### src/rtl/axis_hdr_insert_multi.sv
// ============================================================================
// Module  : axis_hdr_insert_multi
// Brief   : Prepends a byte-granular multi-beat header to each AXI-Stream packet.
// Revision: 1.0
// ============================================================================
`default_nettype none

module axis_hdr_insert_multi #(
  parameter int DATA_WD    = 32,
  parameter int HDR_BEATS  = 2,
  parameter int DATA_BYTES = DATA_WD / 8,
  parameter int HCNT_WD    = $clog2(HDR_BEATS * DATA_BYTES + 1)
) (
  input  logic                         clk,
  input  logic                         rst_n,
  input  logic                         valid_in,
  input  logic [DATA_WD-1:0]           data_in,
  input  logic [DATA_BYTES-1:0]        keep_in,
  input  logic                         last_in,
  output logic                         ready_in,
  output logic                         valid_out,
  output logic [DATA_WD-1:0]           data_out,
  output logic [DATA_BYTES-1:0]        keep_out,
  output logic                         last_out,
  input  logic                         ready_out,
  input  logic                         valid_insert,
  input  logic [HDR_BEATS*DATA_WD-1:0] data_insert,
  input  logic [HCNT_WD-1:0]           byte_insert_cnt,
  output logic                         ready_insert
);

  localparam int          HDR_WD = HDR_BEATS * DATA_WD;
  localparam int          BC_WD  = $clog2(HDR_BEATS + 1);
  localparam int          RC_WD  = $clog2(DATA_BYTES + 1);
  localparam logic [31:0] MAX_HB = 32'(HDR_BEATS * DATA_BYTES);
  localparam logic [31:0] DB     = 32'(DATA_BYTES);

  localparam logic [1:0] S_IDLE = 2'd0;
  localparam logic [1:0] S_HDR  = 2'd1;
  localparam logic [1:0] S_DATA = 2'd2;
  localparam logic [1:0] S_TAIL = 2'd3;

  logic [1:0]            state_q, state_d;
  logic [HDR_WD-1:0]     hdr_q, hdr_d;
  logic [BC_WD-1:0]      fcnt_q, fcnt_d;
  logic [RC_WD-1:0]      rcnt_q, rcnt_d;
  logic [RC_WD-1:0]      tcnt_q, tcnt_d;
  logic [DATA_WD-1:0]    res_q, res_d;
  logic                  vout_q, vout_d;
  logic [DATA_WD-1:0]    dout_q, dout_d;
  logic [DATA_BYTES-1:0] kout_q, kout_d;
  logic                  lout_q, lout_d;

  logic                  w_slot_free;
  logic [31:0]           w_hlen, w_ncnt, w_rcnt, w_tot;
  logic [HDR_WD-1:0]     w_hdr_al, w_hdr_sh;
  logic [DATA_WD-1:0]    w_din_m;

  function automatic logic [DATA_BYTES-1:0] lead_ones(input logic [31:0] n);
    lead_ones = ~({DATA_BYTES{1'b1}} >> n);
  endfunction

  function automatic logic [DATA_WD-1:0] byte_mask(input logic [DATA_BYTES-1:0] k);
    byte_mask = '0;
    for (int i = 0; i < DATA_BYTES; i++) byte_mask[8*i +: 8] = {8{k[i]}};
  endfunction

  function automatic logic [31:0] ones(input logic [DATA_BYTES-1:0] k);
    ones = '0;
    for (int i = 0; i < DATA_BYTES; i++) ones = ones + 32'(k[i]);
  endfunction

  assign w_slot_free  = !vout_q || ready_out;
  assign ready_insert = rst_n && (state_q == S_IDLE) && w_slot_free;
  assign ready_in     = (state_q == S_DATA) && w_slot_free;

  assign valid_out = vout_q;
  assign data_out  = dout_q;
  assign keep_out  = kout_q;
  assign last_out  = lout_q;

  always_comb begin
    state_d = state_q;
    hdr_d   = hdr_q;
    fcnt_d  = fcnt_q;
    rcnt_d  = rcnt_q;
    tcnt_d  = tcnt_q;
    res_d   = res_q;
    vout_d  = vout_q;
    dout_d  = dout_q;
    kout_d  = kout_q;
    lout_d  = lout_q;

    w_hlen = 32'(byte_insert_cnt);
    if (w_hlen > MAX_HB) w_hlen = MAX_HB;
    // Left-justify the header so its first-sent byte sits at the top lane.
    w_hdr_al = data_insert << (32'd8 * (MAX_HB - w_hlen));
    w_hdr_sh = hdr_q << DATA_WD;
    w_din_m  = data_in & byte_mask(keep_in);
    w_ncnt   = ones(keep_in);
    w_rcnt   = 32'(rcnt_q);
    w_tot    = w_rcnt + w_ncnt;

    if (w_slot_free) vout_d = 1'b0;

    case (state_q)
      S_IDLE: begin
        if (valid_insert && ready_insert) begin
          hdr_d   = w_hdr_al;
          fcnt_d  = BC_WD'(w_hlen / DB);
          rcnt_d  = RC_WD'(w_hlen % DB);
          res_d   = w_hdr_al[HDR_WD-1 -: DATA_WD];
          state_d = (w_hlen >= DB) ? S_HDR : S_DATA;
        end
      end
      S_HDR: begin
        if (w_slot_free) begin
          vout_d = 1'b1;
          dout_d = hdr_q[HDR_WD-1 -: DATA_WD];
          kout_d = '1;
          lout_d = 1'b0;
          hdr_d  = w_hdr_sh;
          fcnt_d = fcnt_q - BC_WD'(1);
          if (fcnt_q == BC_WD'(1)) begin
            res_d   = w_hdr_sh[HDR_WD-1 -: DATA_WD];
            state_d = S_DATA;
          end
        end
      end
      S_DATA: begin
        if (valid_in && ready_in) begin
          // Residual rides in front; the input's trailing R bytes carry over.
          vout_d = 1'b1;
          dout_d = res_q | (w_din_m >> (32'd8 * w_rcnt));
          res_d  = w_din_m << (32'd8 * (DB - w_rcnt));
          kout_d = '1;
          lout_d = 1'b0;
          if (last_in) begin
            if (w_tot <= DB) begin
              kout_d  = lead_ones(w_tot);
              lout_d  = 1'b1;
              state_d = S_IDLE;
            end else begin
              tcnt_d  = RC_WD'(w_tot - DB);
              state_d = S_TAIL;
            end
          end
        end
      end
      default: begin
        if (w_slot_free) begin
          vout_d  = 1'b1;
          dout_d  = res_q;
          kout_d  = lead_ones(32'(tcnt_q));
          lout_d  = 1'b1;
          state_d = S_IDLE;
        end
      end
    endcase
  end

  always_ff @(posedge clk or negedge rst_n) begin
    if (!rst_n) begin
      state_q <= S_IDLE;
      hdr_q   <= '0;
      fcnt_q  <= '0;
      rcnt_q  <= '0;
      tcnt_q  <= '0;
      res_q   <= '0;
      vout_q  <= 1'b0;
      dout_q  <= '0;
      kout_q  <= '0;
      lout_q  <= 1'b0;
    end else begin
      state_q <= state_d;
      hdr_q   <= hdr_d;
      fcnt_q  <= fcnt_d;
      rcnt_q  <= rcnt_d;
      tcnt_q  <= tcnt_d;
      res_q   <= res_d;
      vout_q  <= vout_d;
      dout_q  <= dout_d;
      kout_q  <= kout_d;
      lout_q  <= lout_d;
    end
  end

endmodule

`default_nettype wire

### config.mk
export PLATFORM = ihp-sg13g2
export DESIGN_NAME = axis_hdr_insert_multi
export DESIGN_NICKNAME = d
export VERILOG_FILES = /design/src/rtl/axis_hdr_insert_multi.sv
export SDC_FILE = /design/constraint.sdc
export NUM_CORES = 1
export LEC_CHECK = 0
export ABC_AREA = 1
export BUFFER_PORTS_ARGS = -buffer_cell sg13g2_buf_4
export CORE_UTILIZATION = 63
export DETAILED_ROUTE_END_ITERATION = 12
export GPL_ROUTABILITY_DRIVEN = 0
export PLACE_DENSITY = 0.87
export SLEW_MARGIN = 20
export SYNTH_ARGS = -nofsm -noshare
export SYNTH_HDL_FRONTEND = slang
export SYNTH_SLANG_ARGS = --single-unit
### constraint.sdc
create_clock -name clk -period 2.6 [get_ports clk]
set_input_delay 0.13 -clock clk [delete_from_list [all_inputs] [get_ports clk]]
set_output_delay 0.13 -clock clk [all_outputs]
set_load 0.01 [all_outputs]
### ihp-sg13g2_excerpts/config.mk
# Excerpt of ihp-sg13g2/config.mk
# The design's config.mk overrides what is set with ?=.
export DONT_USE_CELLS += \
sg13g2_lgcp_1 \
sg13g2_sighold \
sg13g2_slgcp_1 \
sg13g2_dfrbp_2
export IO_PLACER_V ?= Metal2
export IO_PLACER_H ?= Metal3
export CORE_MARGIN ?= 17.5
export PLACE_DENSITY ?= 0.65
export MIN_ROUTING_LAYER    ?= Metal2
export MAX_ROUTING_LAYER    ?= Metal5
### ihp-sg13g2_excerpts/tech.lef
# Excerpt of ihp-sg13g2/lef/sg13g2_tech.lef
LAYER Metal1
  TYPE ROUTING ;
  DIRECTION HORIZONTAL ;
  PITCH 0.42 ;
  WIDTH 0.16 ;
END Metal1
LAYER Metal2
  TYPE ROUTING ;
  DIRECTION VERTICAL ;
  PITCH 0.48 ;
  WIDTH 0.20 ;
END Metal2
LAYER Metal3
  TYPE ROUTING ;
  DIRECTION HORIZONTAL ;
  PITCH 0.42 ;
  WIDTH 0.20 ;
END Metal3
LAYER Metal4
  TYPE ROUTING ;
  DIRECTION VERTICAL ;
  PITCH 0.48 ;
  WIDTH 0.20 ;
END Metal4
LAYER Metal5
  TYPE ROUTING ;
  DIRECTION HORIZONTAL ;
  PITCH 0.42 ;
  WIDTH 0.20 ;
END Metal5
# Excerpt of ihp-sg13g2/lef/sg13g2_stdcell.lef
SITE CoreSite
  CLASS CORE ;
  SIZE 0.48 BY 3.78 ;
END CoreSite
### ihp-sg13g2_excerpts/setRC.tcl
# Excerpt of ihp-sg13g2/setRC.tcl
# kohm/um and pF/um, for estimates until the routed wires are extracted.
set_layer_rc -layer Metal2 -resistance 2.53519E-03 -capacitance 1.69121E-04
set_layer_rc -layer Metal3 -resistance 1.54329E-03 -capacitance 1.82832E-04
set_layer_rc -layer Metal4 -resistance 6.31424E-04 -capacitance 1.66454E-04
set_layer_rc -layer Metal5 -resistance 6.84051E-04 -capacitance 8.57431E-05
set_wire_rc -signal -resistance 2.07259E-03 -capacitance 1.73072E-04
set_wire_rc -clock -resistance 2.48603E-03 -capacitance 1.44812E-04
### ihp-sg13g2_excerpts/cells.lib
/* Parts of the Liberty data used for synthesis and timing (excerpt, values as in the source). It
   holds, for a selection of cell families, the type with the most total area after synthesis of the
   first run. Some cells of the worst setup path after synthesis of the first run are included. Some
   of that path's arcs have their delay table, with only the index points near the path's slews and
   loads. Further tables are examples, with their first few index points only. Other cells,
   attributes and tables are omitted. */
/* ihp-sg13g2/lib/sg13g2_stdcell_typ_1p20V_25C.lib */
library (sg13g2_stdcell_typ_1p20V_25C) {
  delay_model : table_lookup;
  capacitive_load_unit (1,pf);
  leakage_power_unit : "1pW";
  time_unit : "1ns";
  voltage_unit : "1V";
  nom_temperature : 25;
  nom_voltage : 1.2;
  operating_conditions (sg13g2_stdcell_typ_1p20V_25C) {
    process : 1;
    temperature : 25;
    voltage : 1.2;
  }
  lu_table_template (TIMING_DELAY_7x7ds1) {
    variable_1 : input_net_transition;
    variable_2 : total_output_net_capacitance;
  }
  power_lut_template (passive_POWER_7x1ds1) {
    variable_1 : input_transition_time;
  }
  cell (sg13g2_a21oi_1) {
    area : 9.072;
    cell_leakage_power : 114.477;
    pin (Y) {
      direction : "output";
      function : "!((A1*A2)+B1)";
    }
    pin (A1) {
      direction : "input";
      capacitance : 0.00301392;
      rise_capacitance : 0.00298592;
      fall_capacitance : 0.00304192;
    }
    pin (A2) {
      direction : "input";
      capacitance : 0.00304949;
      rise_capacitance : 0.00309582;
      fall_capacitance : 0.00300316;
    }
    pin (B1) {
      direction : "input";
      capacitance : 0.00287829;
      rise_capacitance : 0.0029488;
      fall_capacitance : 0.00280779;
    }
  }
  cell (sg13g2_buf_4) {
    area : 14.5152;
    pin (X) {
      direction : "output";
      function : "A";
      timing () {
        related_pin : "A";
        timing_sense : positive_unate;
        timing_type : combinational;
        cell_fall (TIMING_DELAY_7x7ds1) {
          index_1 ("0.0186, 0.0966, 0.174");
          index_2 ("0.001, 0.0936, 0.156");
          values ( \
            "0.0624446, 0.126646, 0.162059", \
            "0.0998451, 0.165055, 0.200625", \
            "0.124525, 0.191821, 0.227359" \
          );
        }
      }
    }
    pin (A) {
      direction : "input";
      capacitance : 0.00370215;
      rise_capacitance : 0.0038592;
      fall_capacitance : 0.00354511;
    }
  }
  cell (sg13g2_dfrbpq_1) {
    area : 48.9888;
    cell_leakage_power : 510.516;
    pin (Q) {
      direction : "output";
      function : "IQ";
      timing () {
        related_pin : "CLK";
        timing_sense : non_unate;
        timing_type : rising_edge;
        cell_fall (TIMING_DELAY_7x7ds1) {
          index_1 ("0.0186, 0.0966");
          index_2 ("0.001, 0.0234");
          values ( \
            "0.154285, 0.209118", \
            "0.191894, 0.246853" \
          );
        }
      }
    }
    pin (CLK) {
      direction : "input";
      capacitance : 0.00276968;
      rise_capacitance : 0.00296935;
      fall_capacitance : 0.00253673;
      internal_power () {
        rise_power (passive_POWER_7x1ds1) {
          index_1 ("0.0186, 0.0966, 0.174");
          values ( \
            "0.0110468, 0.0106605, 0.0106869" \
          );
        }
      }
    }
    pin (D) {
      direction : "input";
      capacitance : 0.00141962;
      rise_capacitance : 0.00140953;
      fall_capacitance : 0.00142972;
    }
    pin (RESET_B) {
      direction : "input";
      capacitance : 0.00508666;
      rise_capacitance : 0.00509659;
      fall_capacitance : 0.00507838;
    }
    ff (IQ,IQN) {
      clear : "RESET_B'";
      clocked_on : "CLK";
      next_state : "D";
    }
  }
  cell (sg13g2_inv_1) {
    area : 5.4432;
    pin (Y) {
      direction : "output";
      function : "!(A)";
      timing () {
        related_pin : "A";
        timing_sense : negative_unate;
        timing_type : combinational;
        cell_rise (TIMING_DELAY_7x7ds1) {
          index_1 ("0.0186, 0.0966, 0.174");
          index_2 ("0.001, 0.0234");
          values ( \
            "0.0205647, 0.0848969", \
            "0.0398334, 0.127379", \
            "0.0494593, 0.16103" \
          );
        }
      }
    }
    pin (A) {
      direction : "input";
      capacitance : 0.00286745;
      rise_capacitance : 0.0029192;
      fall_capacitance : 0.00281571;
    }
  }
  cell (sg13g2_nand2_1) {
    area : 7.2576;
    cell_leakage_power : 81.2456;
    pin (Y) {
      direction : "output";
      function : "!(A*B)";
      timing () {
        related_pin : "A";
        timing_sense : negative_unate;
        timing_type : combinational;
        cell_fall (TIMING_DELAY_7x7ds1) {
          index_1 ("0.0186, 0.0966");
          index_2 ("0.001, 0.0234");
          values ( \
            "0.0301493, 0.124142", \
            "0.0529312, 0.165599" \
          );
        }
      }
    }
    pin (A) {
      direction : "input";
      capacitance : 0.00288593;
      rise_capacitance : 0.00292764;
      fall_capacitance : 0.00284422;
    }
    pin (B) {
      direction : "input";
      capacitance : 0.00297812;
      rise_capacitance : 0.00309603;
      fall_capacitance : 0.0028602;
    }
  }
  cell (sg13g2_nor2_1) {
    area : 7.2576;
    cell_leakage_power : 82.9235;
    pin (Y) {
      direction : "output";
      function : "!(A+B)";
    }
    pin (A) {
      direction : "input";
      capacitance : 0.00304068;
      rise_capacitance : 0.00301218;
      fall_capacitance : 0.00306918;
    }
    pin (B) {
      direction : "input";
      capacitance : 0.00291906;
      rise_capacitance : 0.00299277;
      fall_capacitance : 0.00284534;
    }
  }
  cell (sg13g2_o21ai_1) {
    area : 9.072;
    cell_leakage_power : 126.64;
    pin (Y) {
      direction : "output";
      function : "!((A1+A2)*B1)";
    }
    pin (A1) {
      direction : "input";
      capacitance : 0.00337155;
      rise_capacitance : 0.00346418;
      fall_capacitance : 0.00327892;
    }
    pin (A2) {
      direction : "input";
      capacitance : 0.0033406;
      rise_capacitance : 0.00352754;
      fall_capacitance : 0.00315366;
    }
    pin (B1) {
      direction : "input";
      capacitance : 0.00320963;
      rise_capacitance : 0.00329962;
      fall_capacitance : 0.00311964;
    }
  }
}
Cells and area after synthesis of the first run, for the excerpt's cell types
{ "synth_cell_usage": {"columns": ["cell_type", "count", "area_um2"], "rows": [
  ["dfrbpq_1", 143, 7005.4],
  ["o21ai_1", 161, 1460.6],
  ["nand2_1", 191, 1386.2],
  ["a21oi_1", 103, 934.4],
  ["nor2_1", 128, 929.0],
  ["inv_1", 148, 805.6],
  ["buf_4", 12, 174.2],
  ["types not in the excerpt (24)", 444, 4603.9],
  ["all cells", 1330, 17299.3]
]} }

Cell delays on the worst setup path before layout of the first run
OpenSTA, ideal clock, no wires.
{ "synth_path_start": {"path_type": "register -> register", "launch_clk_at_ns": 0.0000} }
{ "synth_arcs": {"columns": ["cell_type", "arc", "edges", "input_slew_ns", "output_load_pF", "cell_delay_ns", "t_out_ns"], "rows": [
  ["dfrbpq_1", "CLK to Q", "rise to fall", 0.0000, 0.0084, 0.1635, 0.1635],
  ["buf_8", "A to X", "fall to fall", 0.0358, 0.0234, 0.0792, 0.2426],
  ["inv_1", "A to Y", "fall to rise", 0.0249, 0.0113, 0.0525, 0.2951],
  ["nand2_2", "A to Y", "rise to fall", 0.0542, 0.0086, 0.0555, 0.3506],
  ["nor3_2", "B to Y", "fall to rise", 0.0439, 0.0157, 0.1388, 0.4894],
  ["nand2_2", "A to Y", "rise to fall", 0.1361, 0.0175, 0.1028, 0.5922],
  ["nand2_2", "A to Y", "fall to rise", 0.0813, 0.0086, 0.0496, 0.6417],
  ["nand2_1", "A to Y", "rise to fall", 0.0396, 0.0036, 0.0475, 0.6893],
  ["buf_4", "A to X", "fall to fall", 0.0366, 0.0290, 0.0906, 0.7798],
  ["buf_4", "A to X", "fall to fall", 0.0372, 0.0284, 0.0905, 0.8703],
  ["nor4_1", "C to Y", "fall to rise", 0.0369, 0.0027, 0.1235, 0.9938],
  ["a21o_1", "B1 to X", "rise to rise", 0.1140, 0.0014, 0.0930, 1.0868]
]} }
{ "synth_path_end": {"t_arrival_ns": 1.0868, "t_required_ns": 2.4830, "path_slack_ns": 1.3963} }

==> flow_summary.yaml, run 1 <==
synth:
  synth_flop_cell: "dfrbpq_1"
  synth_comb_area_leader: "simple AND/OR/NAND/NOR gates"
  yosysMostFrequentCell: "nand2_1"
  postSynthAreaPerCell_um2: 13.0
  synth_common_cells: "191 x nand2_1, 161 x o21ai_1, 148 x inv_1"
  synth_mux_area_frac: 0.00629
  synth_warnings: 1
  synth_nets: 1440
  syn_inst: 1330
  ys_top_cells_by_area: "dfrbpq_1 40%, o21ai_1 8.4%, nand2_1 8.0%, a21oi_1 5.4%, nor2_1 5.4%"
  synth_cell_types: 31
  synth_top_area_frac: 0.405
  synth-simple-area-share: 0.255
  yosysSeqAreaShare: 0.405
  synth_area_um2: 17300
  synthXorXnorAreaFrac: 0.00252
  synth_compound_area_frac: 0.218
  ys_ff_latch: 143
  synth.largest_area_cell: "dfrbpq_1"
critical_path:
  rrSetupSlack_ps: 620
  path_max_fanout: 8
  critPathArrivalTime_ps: 2220
  start_kind: "flip-flop"
  max_stage_delay_ps: 250
  cp_cell_sequence: "inv_1 > nand2_2 > nor3_2 > nand2_2 > nand2_2 > nand2_1 > buf_1 > buf_1 > buf_1 > buf_1 > a21oi_1 > a22oi_1"
  cp_common_cell: "buf_1"
  critPathRequiredTime_ps: 2840
  critPathKind: "flip-flop to flip-flop"
  crit_slowest_cell: "nand2_1"
  setup.worst_path.end_class: "flip-flop"
clocking:
  cts.sinks: 143
  post-cts-setup-buffer-count: 0
  path_clk_slew_ps: 30
  root_buffer: "buf_8"
  cts_htree_levels: 5
  clock_latency_ps: 370
  cts_tree: "done"
  clockBufferDepth: 3
  cts_buffers: 49
global_routing:
  antenna_found_initial: 0
  overflow: 0
  grt_pass1_vias: 10400
  grt_start_max_net_pins: 17
  grt.total_usage: 0.157
  grt_pass1_wl_um: 72200
die:
  die-width_um: 201
  core_um2: 26800
  rows: 43
  ioPinCount: 150
  initial_core_util: 0.645
  taps: 0
  die-area_um2: 40300
  die_h_um: 201
outcome:
  outcome: "finished, violations left"
  violations: "fanout limit"
sta:
  drv_fanout: 1
  grt_setup_unrepaired: "no"
  slew_viol_final: 0
  worst_pin_slew_ps: 389
  finClkSkew_ps: 8.50
  holdWs_ps: 31.5
  relSlewSlack: 0.845
  fin_setup_tns_ps: 0
  fmaxAchievable_ghz: 0.506
  final_hold_viol_count: 0
  min_period_over_period: 0.761
  setup_viol: 0
  fin_crit_ps: 1980
final_layout:
  areaGrowthSynthToFinish_pct: 23.1
  drive_gt1_frac: 0.142
  fill_cells: 1094
  num_antenna_cells: 0
  nets: 1707
route:
  drtPass1Iterations: 5
  antenna_left: 0
  dr_total_vias: 11000
  wl_per_cell_um: 29.4
  wl_um: 47400
  vias_per_cell: 6.85
  drt_iter0_markers: 1099
  drc_errors: 0
job:
  maxCapViolations: 0
pwr:
  p_per_area_nw_per_um2: 553
  power.leakage_nw: 520
  ir_drop_mv: 9.24
worst_hold_path:
  min_path_type: "primary input to flip-flop"
place:
  portBuffers: 149
  dp_hpwl_um: 36300
-- through the flow --
step	worst slack [ps]	util	power (mW)	cells	area, um^2
2_1_floorplan	1400	-	7.40	1330	17300
3_3_place_gp	786	0.730	8.69	1539	19600
3_5_place_dp	682	0.730	8.85	1539	19600
4_1_cts	633	0.793	11.7	1610	21300
5_1_grt	473	0.793	12.4	1610	21300
6_report	622	0.793	11.8	1610	21300
-- path summary, 6_finish.rpt --
check,end,from,cells past startpoint
worst max-delay path,hdr_q[34],state_q[1],12
worst min-delay path,fcnt_q[1],byte_insert_cnt[3],3
worst max register to register,hdr_q[34],state_q[1],12
worst min register to register,tcnt_q[2],tcnt_q[2],1
max in group asynchronous,hdr_q[51],rst_n,8
min in group asynchronous,hdr_q[2],rst_n,2
-- layout make-up --
type	instances	area, um^2	share of cell area
inverter	160	914	0.0429
multi-input combinational	927	8350	0.392
timing repair buffer	316	3440	0.161
clock inverter	15	81.6	0.00383
clock buffer	49	1500	0.0706
sequential	143	7010	0.329
-- cell families after synthesis --
kind of cell,count (synthesis)
AOI/OAI and AO/OA,379
and+or+nand+nor,539
muxes,6
DFF,143
xor gates and xnor gates,3
buffers and inverters,260
-- what timing repair did --
action | in CTS | in global routing
hold endpoints to repair | 11 | 0
gates resized for setup | 0 | 0
hold buffers | 7 | 0
-- placed cells by master, fill, tap and decap left out, types with 2 or more instances in the layout --
cell type	count
a21o_1	8
a21oi_1	103
a21oi_2	2
a221oi_1	30
a22oi_1	75
and2_1	6
and3_1	4
buf_1	160
buf_16	16
buf_4	149
buf_8	33
dfrbpq_1	143
dlygate4sd3_1	7
inv_1	163
inv_2	6
inv_4	6
mux2_1	6
nand2_1	191
nand2_2	7
nand2b_1	21
nand3_1	95
nand3b_1	9
nand4_1	6
nor2_1	128
nor2_2	8
nor2b_1	18
nor3_1	38
nor4_1	6
o21ai_1	161
xnor2_1	3
-- registers in the layout (all words and copies together) (netlist names) --
signal / cells
data_out: 32
fcnt_q: 2
hdr_q: 64
keep_out: 4
last_out: 1
rcnt_q: 2
res_q: 32
state_q: 2
tcnt_q: 3
valid_out: 1
-- power by group --
group / internal, mW / total (mW) / switching, mW
clock network: 1.84 / 2.65 / 0.815
logic: 1.53 / 4.31 / 2.78
registers: 4.48 / 4.81 / 0.333
total: 7.85 / 11.8 / 3.93
-- routing by layer --
layer   routed length, um  vias to the layer above  track usage  share of wire
Metal5                127                        -            0         0.0027
Metal4               5580                       21       0.0181           0.12
Metal3              21600                      818        0.250           0.46
Metal2              20000                     5024        0.373           0.42
Metal1                  -                     5164            -              -
-- worst max-delay path, delay by kind of cell (launching register included) --
family,cells,cell delay [ps]
AOI/OAI and AO/OA,2,180
buffers and inverters,5,800
DFF,1,230
and+or+nand+nor,5,640
No activity file was read; power rests on OpenSTA's default activity.
==> run 2, diff against run 1 <==
ABC_AREA = 0   (was 1)
CORE_UTILIZATION = 59   (was 63)
PLACE_DENSITY = 0.81   (was 0.87)
clock period = 1.95 ns   (was 2.6 ns; I/O delays follow)
==> run 2 against run 1 <==
Net effect:
- the run still ends with fanout limit unresolved
- first-iteration DRC count grew 2.2%
- critical endpoint is now res_q[27]
- clock skew grew 3.8 ps
- critical path type unchanged
- sequential cell count is the same
- combinational power grew 24%
- cell area grew 6.6%
- area after synthesis grew 7.1%
==> flow_summary.yaml, run 2 <==
critical_path:
  crit_slowest_cell: "o21ai_1"
  crit_path_start: "state_q[0]"
  rr_startpoint: "state_q[0]"
  start_kind: "flip-flop"
  crit_buf_inv: 3
  cp_common_cell: "buf_1"
  critPathRequiredTime_ps: 2180
  critPathArrivalTime_ps: 1940
  path_delay_family: "compound AO/OA/AOI/OAI gates"
  cp_cell_sequence: "buf_1 > nand3b_1 > a21oi_2 > o21ai_1 > buf_1 > buf_1 > a21oi_1 > a21oi_1"
  critPathKind: "flip-flop to flip-flop"
  path_max_fanout: 8
  setup.worst_path.end_class: "flip-flop"
  max_stage_delay_ps: 410
synth:
  synth_top_area_frac: 0.378
  synth_flop_cell: "dfrbpq_1"
  synth_warnings: 1
  syn_inst: 1274
  postSynthAreaPerCell_um2: 14.5
  yosysMostFrequentCell: "o21ai_1"
  synth_nets: 1384
  synth.largest_area_cell: "dfrbpq_1"
  synth_cell_types: 36
  ys_ff_latch: 143
  ys_top_cells_by_area: "dfrbpq_1 38%, o21ai_1 7.9%, a221oi_1 7.1%, nand2_1 5.5%, a22oi_1 4.2%"
  synth_area_um2: 18500
  synth_common_cells: "161 x o21ai_1, 143 x dfrbpq_1, 140 x nand2_1"
  yosysSeqAreaShare: 0.378
clocking:
  post-cts-setup-buffer-count: 0
  cts_buffers: 49
  clockBufferDepth: 3
  clock_latency_ps: 380
  path_clk_slew_ps: 30
  cts_htree_levels: 5
  cts_tree: "done"
  root_buffer: "buf_8"
  cts.sinks: 143
  ctsResizeCount: 0
die:
  core_um2: 30700
  taps: 0
  ioPinCount: 150
  die_h_um: 212
  die-width_um: 212
  initial_core_util: 0.603
  rows: 46
  die-area_um2: 45000
place:
  dp_hpwl_um: 42600
  portBuffers: 149
  place_area_um2: 20800
sta:
  fin_setup_tns_ps: 0
  slew_viol_final: 0
  fmaxAchievable_ghz: 0.585
  min_period_over_period: 0.877
  drv_fanout: 1
  relSlewSlack: 0.810
  final_hold_viol_count: 0
  grt_setup_unrepaired: "no"
  setup_viol: 0
  fin_crit_ps: 1710
  worst_pin_slew_ps: 478
  holdWs_ps: 32.9
  finClkSkew_ps: 12.4
pwr:
  power.leakage_nw: 676
  combPwrFrac: 0.350
  sequentialPowerShare: 0.419
  ir_drop_mv: 8.89
  internal_power_mw: 10.5
  switchingPower_mw: 4.85
  p_per_area_nw_per_um2: 675
  power_mw: 15.3
  p_sw_frac: 0.317
  power.share.clock: 0.232
global_routing:
  grt_start_max_net_pins: 17
  antenna_found_initial: 0
  grt_pass1_wl_um: 79600
  grt_pass1_vias: 10800
  overflow: 0
  grt.total_usage: 0.157
outcome:
  violations: "fanout limit"
  outcome: "finished, violations left"
route:
  wl_per_cell_um: 34.0
  drt_iter0_markers: 1123
  drc_errors: 0
  vias_per_cell: 7.26
  drtPass1Iterations: 5
  antenna_left: 0
  dr_total_vias: 11400
  wl_um: 53300
final_layout:
  layout_commonest_cell: "buf_1"
  most-common-layout-cells: "164 x buf_1, 161 x o21ai_1, 152 x buf_4, 143 x dfrbpq_1, 140 x nand2_1"
  largest_reg_flops: 64
  areaGrowthSynthToFinish_pct: 22.6
  nets: 1665
  num_antenna_cells: 0
  design_area_um2: 22700
  top_register: "hdr_q"
  drive_gt1_frac: 0.151
job:
  maxCapViolations: 0
worst_hold_path:
  min_path_type: "primary input to flip-flop"
  hold_start: "data_in[27]"
-- run 2: stage by stage --
step / setup WS [ps] / utilization / std cells
after floorplan: 828 / - / 1274
after global placement: 354 / 0.679 / 1487
after detailed placement: 282 / 0.679 / 1487
after CTS: 306 / 0.739 / 1568
after global routing: 156 / 0.739 / 1568
final: 241 / 0.739 / 1568
-- run 2: final timing paths --
path / slack (ps) / cells past startpoint / to
worst max-delay path: 240 / 8 / res_q[27]
worst min register to register: 280 / 2 / data_out[23]
worst max register to register: 240 / 8 / res_q[27]
min in group asynchronous: 70 / 2 / last_out
worst min-delay path: 30 / 3 / data_out[27]
max in group asynchronous: 750 / 6 / hdr_q[44]
-- run 2: cell type report --
cell class / instances / area [um^2]
multi-input combinational: 934 / 9750
fill: 1398 / 8010
clock inverter: 15 / 81.6
timing repair buffer: 356 / 3970
inverter: 71 / 388
sequential: 143 / 7010
clock buffer: 49 / 1500
-- run 2: worst reg2reg max path, stage by stage (launching register included) --
cell and delay (ps):
dfrbpq_1 190, buf_1 160, nand3b_1 130, a21oi_2 90
o21ai_1 410, buf_1 260, buf_1 160, a21oi_1 90
a21oi_1 90
-- run 2: repair_timing --
item | in CTS | in global routing
endpoints found under the setup margin | 0 | 0
hold buffers | 17 | 0
endpoints found under the hold margin | 19 | 0
-- run 2: power by group through the flow --
stage / registers [mW] / logic (mW) / clock network (mW)
after CTS: 6.40 / 5.22 / 3.55
after detailed placement: 6.40 / 5.13 / 0
after floorplan: 6.25 / 3.20 / 0
final: 6.41 / 5.36 / 3.55
after global routing: 6.50 / 5.80 / 3.69
after global placement: 6.38 / 5.01 / 0
-- run 2: metal layers --
metal   routed length [um]  part of all wire  global-route usage
Metal5                 182            0.0034                   0
Metal3               23700              0.44               0.245
Metal4                5960              0.11              0.0258
Metal2               23500              0.44               0.372
-- run 2: logic make-up after synthesis --
logic type	count (synthesis)	synth area share
and+or+nand+nor	453	0.210
AOI/OAI and AO/OA	425	0.245
buffers and inverters	197	0.0952
DFF	143	0.378
muxes	50	0.0663
xor gates and xnor gates	6	0.00470
==> run 3, diff against run 2 <==
REMOVE_ABC_BUFFERS = 1   (was unset)
==> run 3 against run 2 <==
Net effect:
- the flow still finishes with violations (fanout limit)
- core utilization down 0.22 points
- via count down 0.63%
- sequential power about the same
- maximum frequency down 3.2%
- sequential share of layout area up 0.094 points
- critical path type unchanged
==> flow_summary.yaml, run 3 (synthesis results as in run 2) <==
pwr:
  power.leakage_nw: 685
  power_mw: 15.1
  ir_drop_mv: 18.2
  p_per_area_nw_per_um2: 667
sta:
  finClkSkew_ps: 5.03
  fmaxAchievable_ghz: 0.566
  worst_pin_slew_ps: 503
  final_hold_viol_count: 0
  relSlewSlack: 0.800
  grt_setup_unrepaired: "no"
  setup_slack_ps: 185
  setup_viol: 0
  slew_viol_final: 0
  drv_fanout: 1
  fin_crit_ps: 1770
  min_period_over_period: 0.905
global_routing:
  antenna_found_initial: 0
  overflow: 0
  grt_pass1_vias: 10900
  grt_start_max_net_pins: 17
  grt_pass1_wl_um: 77600
  grt.total_usage: 0.150
critical_path:
  rr_endpoint: "last_out"
  critPathArrivalTime_ps: 2020
  r2r_cells: 8
  path_delay_family: "buffers and inverters"
  max_stage_delay_ps: 400
  rr_startpoint: "rcnt_q[0]"
  critPathRequiredTime_ps: 2200
  setup.worst_path.end_class: "flip-flop"
  crit_slowest_cell: "dlygate4sd3_1"
  crit_buf_inv: 3
  path_max_fanout: 8
  critPathKind: "flip-flop to flip-flop"
  rrSetupSlack_ps: 180
  start_kind: "flip-flop"
  cp_cell_sequence: "buf_1 > o21ai_1 > a21oi_1 > nor3_1 > buf_1 > a21oi_1 > nor4_1 > dlygate4sd3_1"
route:
  vias_per_cell: 7.22
  drt_iter0_markers: 1103
  antenna_left: 0
  wl_um: 51100
  drc_errors: 0
  wl_per_cell_um: 32.6
  dr_total_vias: 11300
  drtPass1Iterations: 5
die:
  die_h_um: 212
  core_um2: 30700
  die-area_um2: 45000
  ioPinCount: 150
  initial_core_util: 0.603
  rows: 46
  die-width_um: 212
  taps: 0
clocking:
  clockBufferDepth: 3
  path_clk_slew_ps: 30
  post-cts-setup-buffer-count: 0
  cts.sinks: 143
  cts_tree: "done"
  clock_latency_ps: 370
  root_buffer: "buf_8"
  cts_htree_levels: 5
  cts_buffers: 49
final_layout:
  layout_commonest_cell: "buf_1"
  nets: 1664
  areaGrowthSynthToFinish_pct: 22.2
  final_core_util: 0.737
  drive_gt1_frac: 0.144
  finalNonFillerCells: 1567
  num_antenna_cells: 0
  most-common-layout-cells: "171 x buf_1, 161 x o21ai_1, 150 x buf_4, 143 x dfrbpq_1, 140 x nand2_1"
  largest_reg_flops: 64
  design_area_um2: 22600
  top_register: "hdr_q"
place:
  portBuffers: 149
  dp_cells: 1483
  pre_cts_ws_ps: 283
  dp_hpwl_um: 40900
  place_area_um2: 20700
worst_hold_path:
  hold_start: "data_insert[14]"
  min_path_type: "primary input to flip-flop"
  min_to: "hdr_q[22]"
  hold_depth: 3
job:
  maxCapViolations: 0
outcome:
  violations: "fanout limit"
  outcome: "finished, violations left"
run 3: changes by cell type in the layout (fill, tap and decap cells not counted), sizes merged:
cell	before	now
buf	388	384
dlygate4sd3	17	20
run 3: layout make-up:
cell class / instances / area, um^2
Timing Repair Buffer: 355 / 3900
Clock inverter: 15 / 81.6
Multi-Input combinational cell: 934 / 9750
Fill cell: 1358 / 8080
Inverter: 71 / 388
Clock buffer: 49 / 1500
Sequential cell: 143 / 7010
run 3: power breakdown:
group	internal (mW)	total, mW	switching (mW)
clock network	2.45	3.56	1.10
registers	5.84	6.39	0.545
logic	2.10	5.16	3.06
run 3: per-layer routing:
| metal | wire length [um] | part of all wire | vias up | GRT usage |
|---|---|---|---|---|
| Metal4 | 4300 | 0.084 | 32 | 0.00875 |
| Metal5 | 247 | 0.0048 | - | 0.000856 |
| Metal2 | 22400 | 0.44 | 5246 | 0.353 |
| Metal1 | - | - | 5313 | - |
| Metal3 | 24100 | 0.47 | 716 | 0.249 |
run 3: worst min-delay path: stages:
cell	delay (ps)
buf_4	70
a221oi_1	90
o21ai_1	80
run 3: worst max-delay path by stage:
stage	startpoint	endpoint	slack (ps)	depth (start not counted)
finish	rcnt_q[0]	last_out	180	8
global route	rcnt_q[0]	last_out	50	8
CTS	rcnt_q[0]	last_out	180	8
detailed placement	byte_insert_cnt[3]	res_q[31]	280	9
global placement	byte_insert_cnt[3]	res_q[31]	270	9
floorplan	state_q[0]	res_q[31]	-1630	5
run 3: what timing repair did:
action,4_1_cts,5_1_grt
hold buffers,20,0
endpoints found under the hold margin,20,0
gates resized for setup,0,0
run 3: through the flow:
step,hold WS [ps],setup TNS (ps)
3_5_place_dp,274,0
4_1_cts,3.28,0
6_report,34.2,0
3_3_place_gp,273,0
2_1_floorplan,195,-149490
5_1_grt,16.1,0
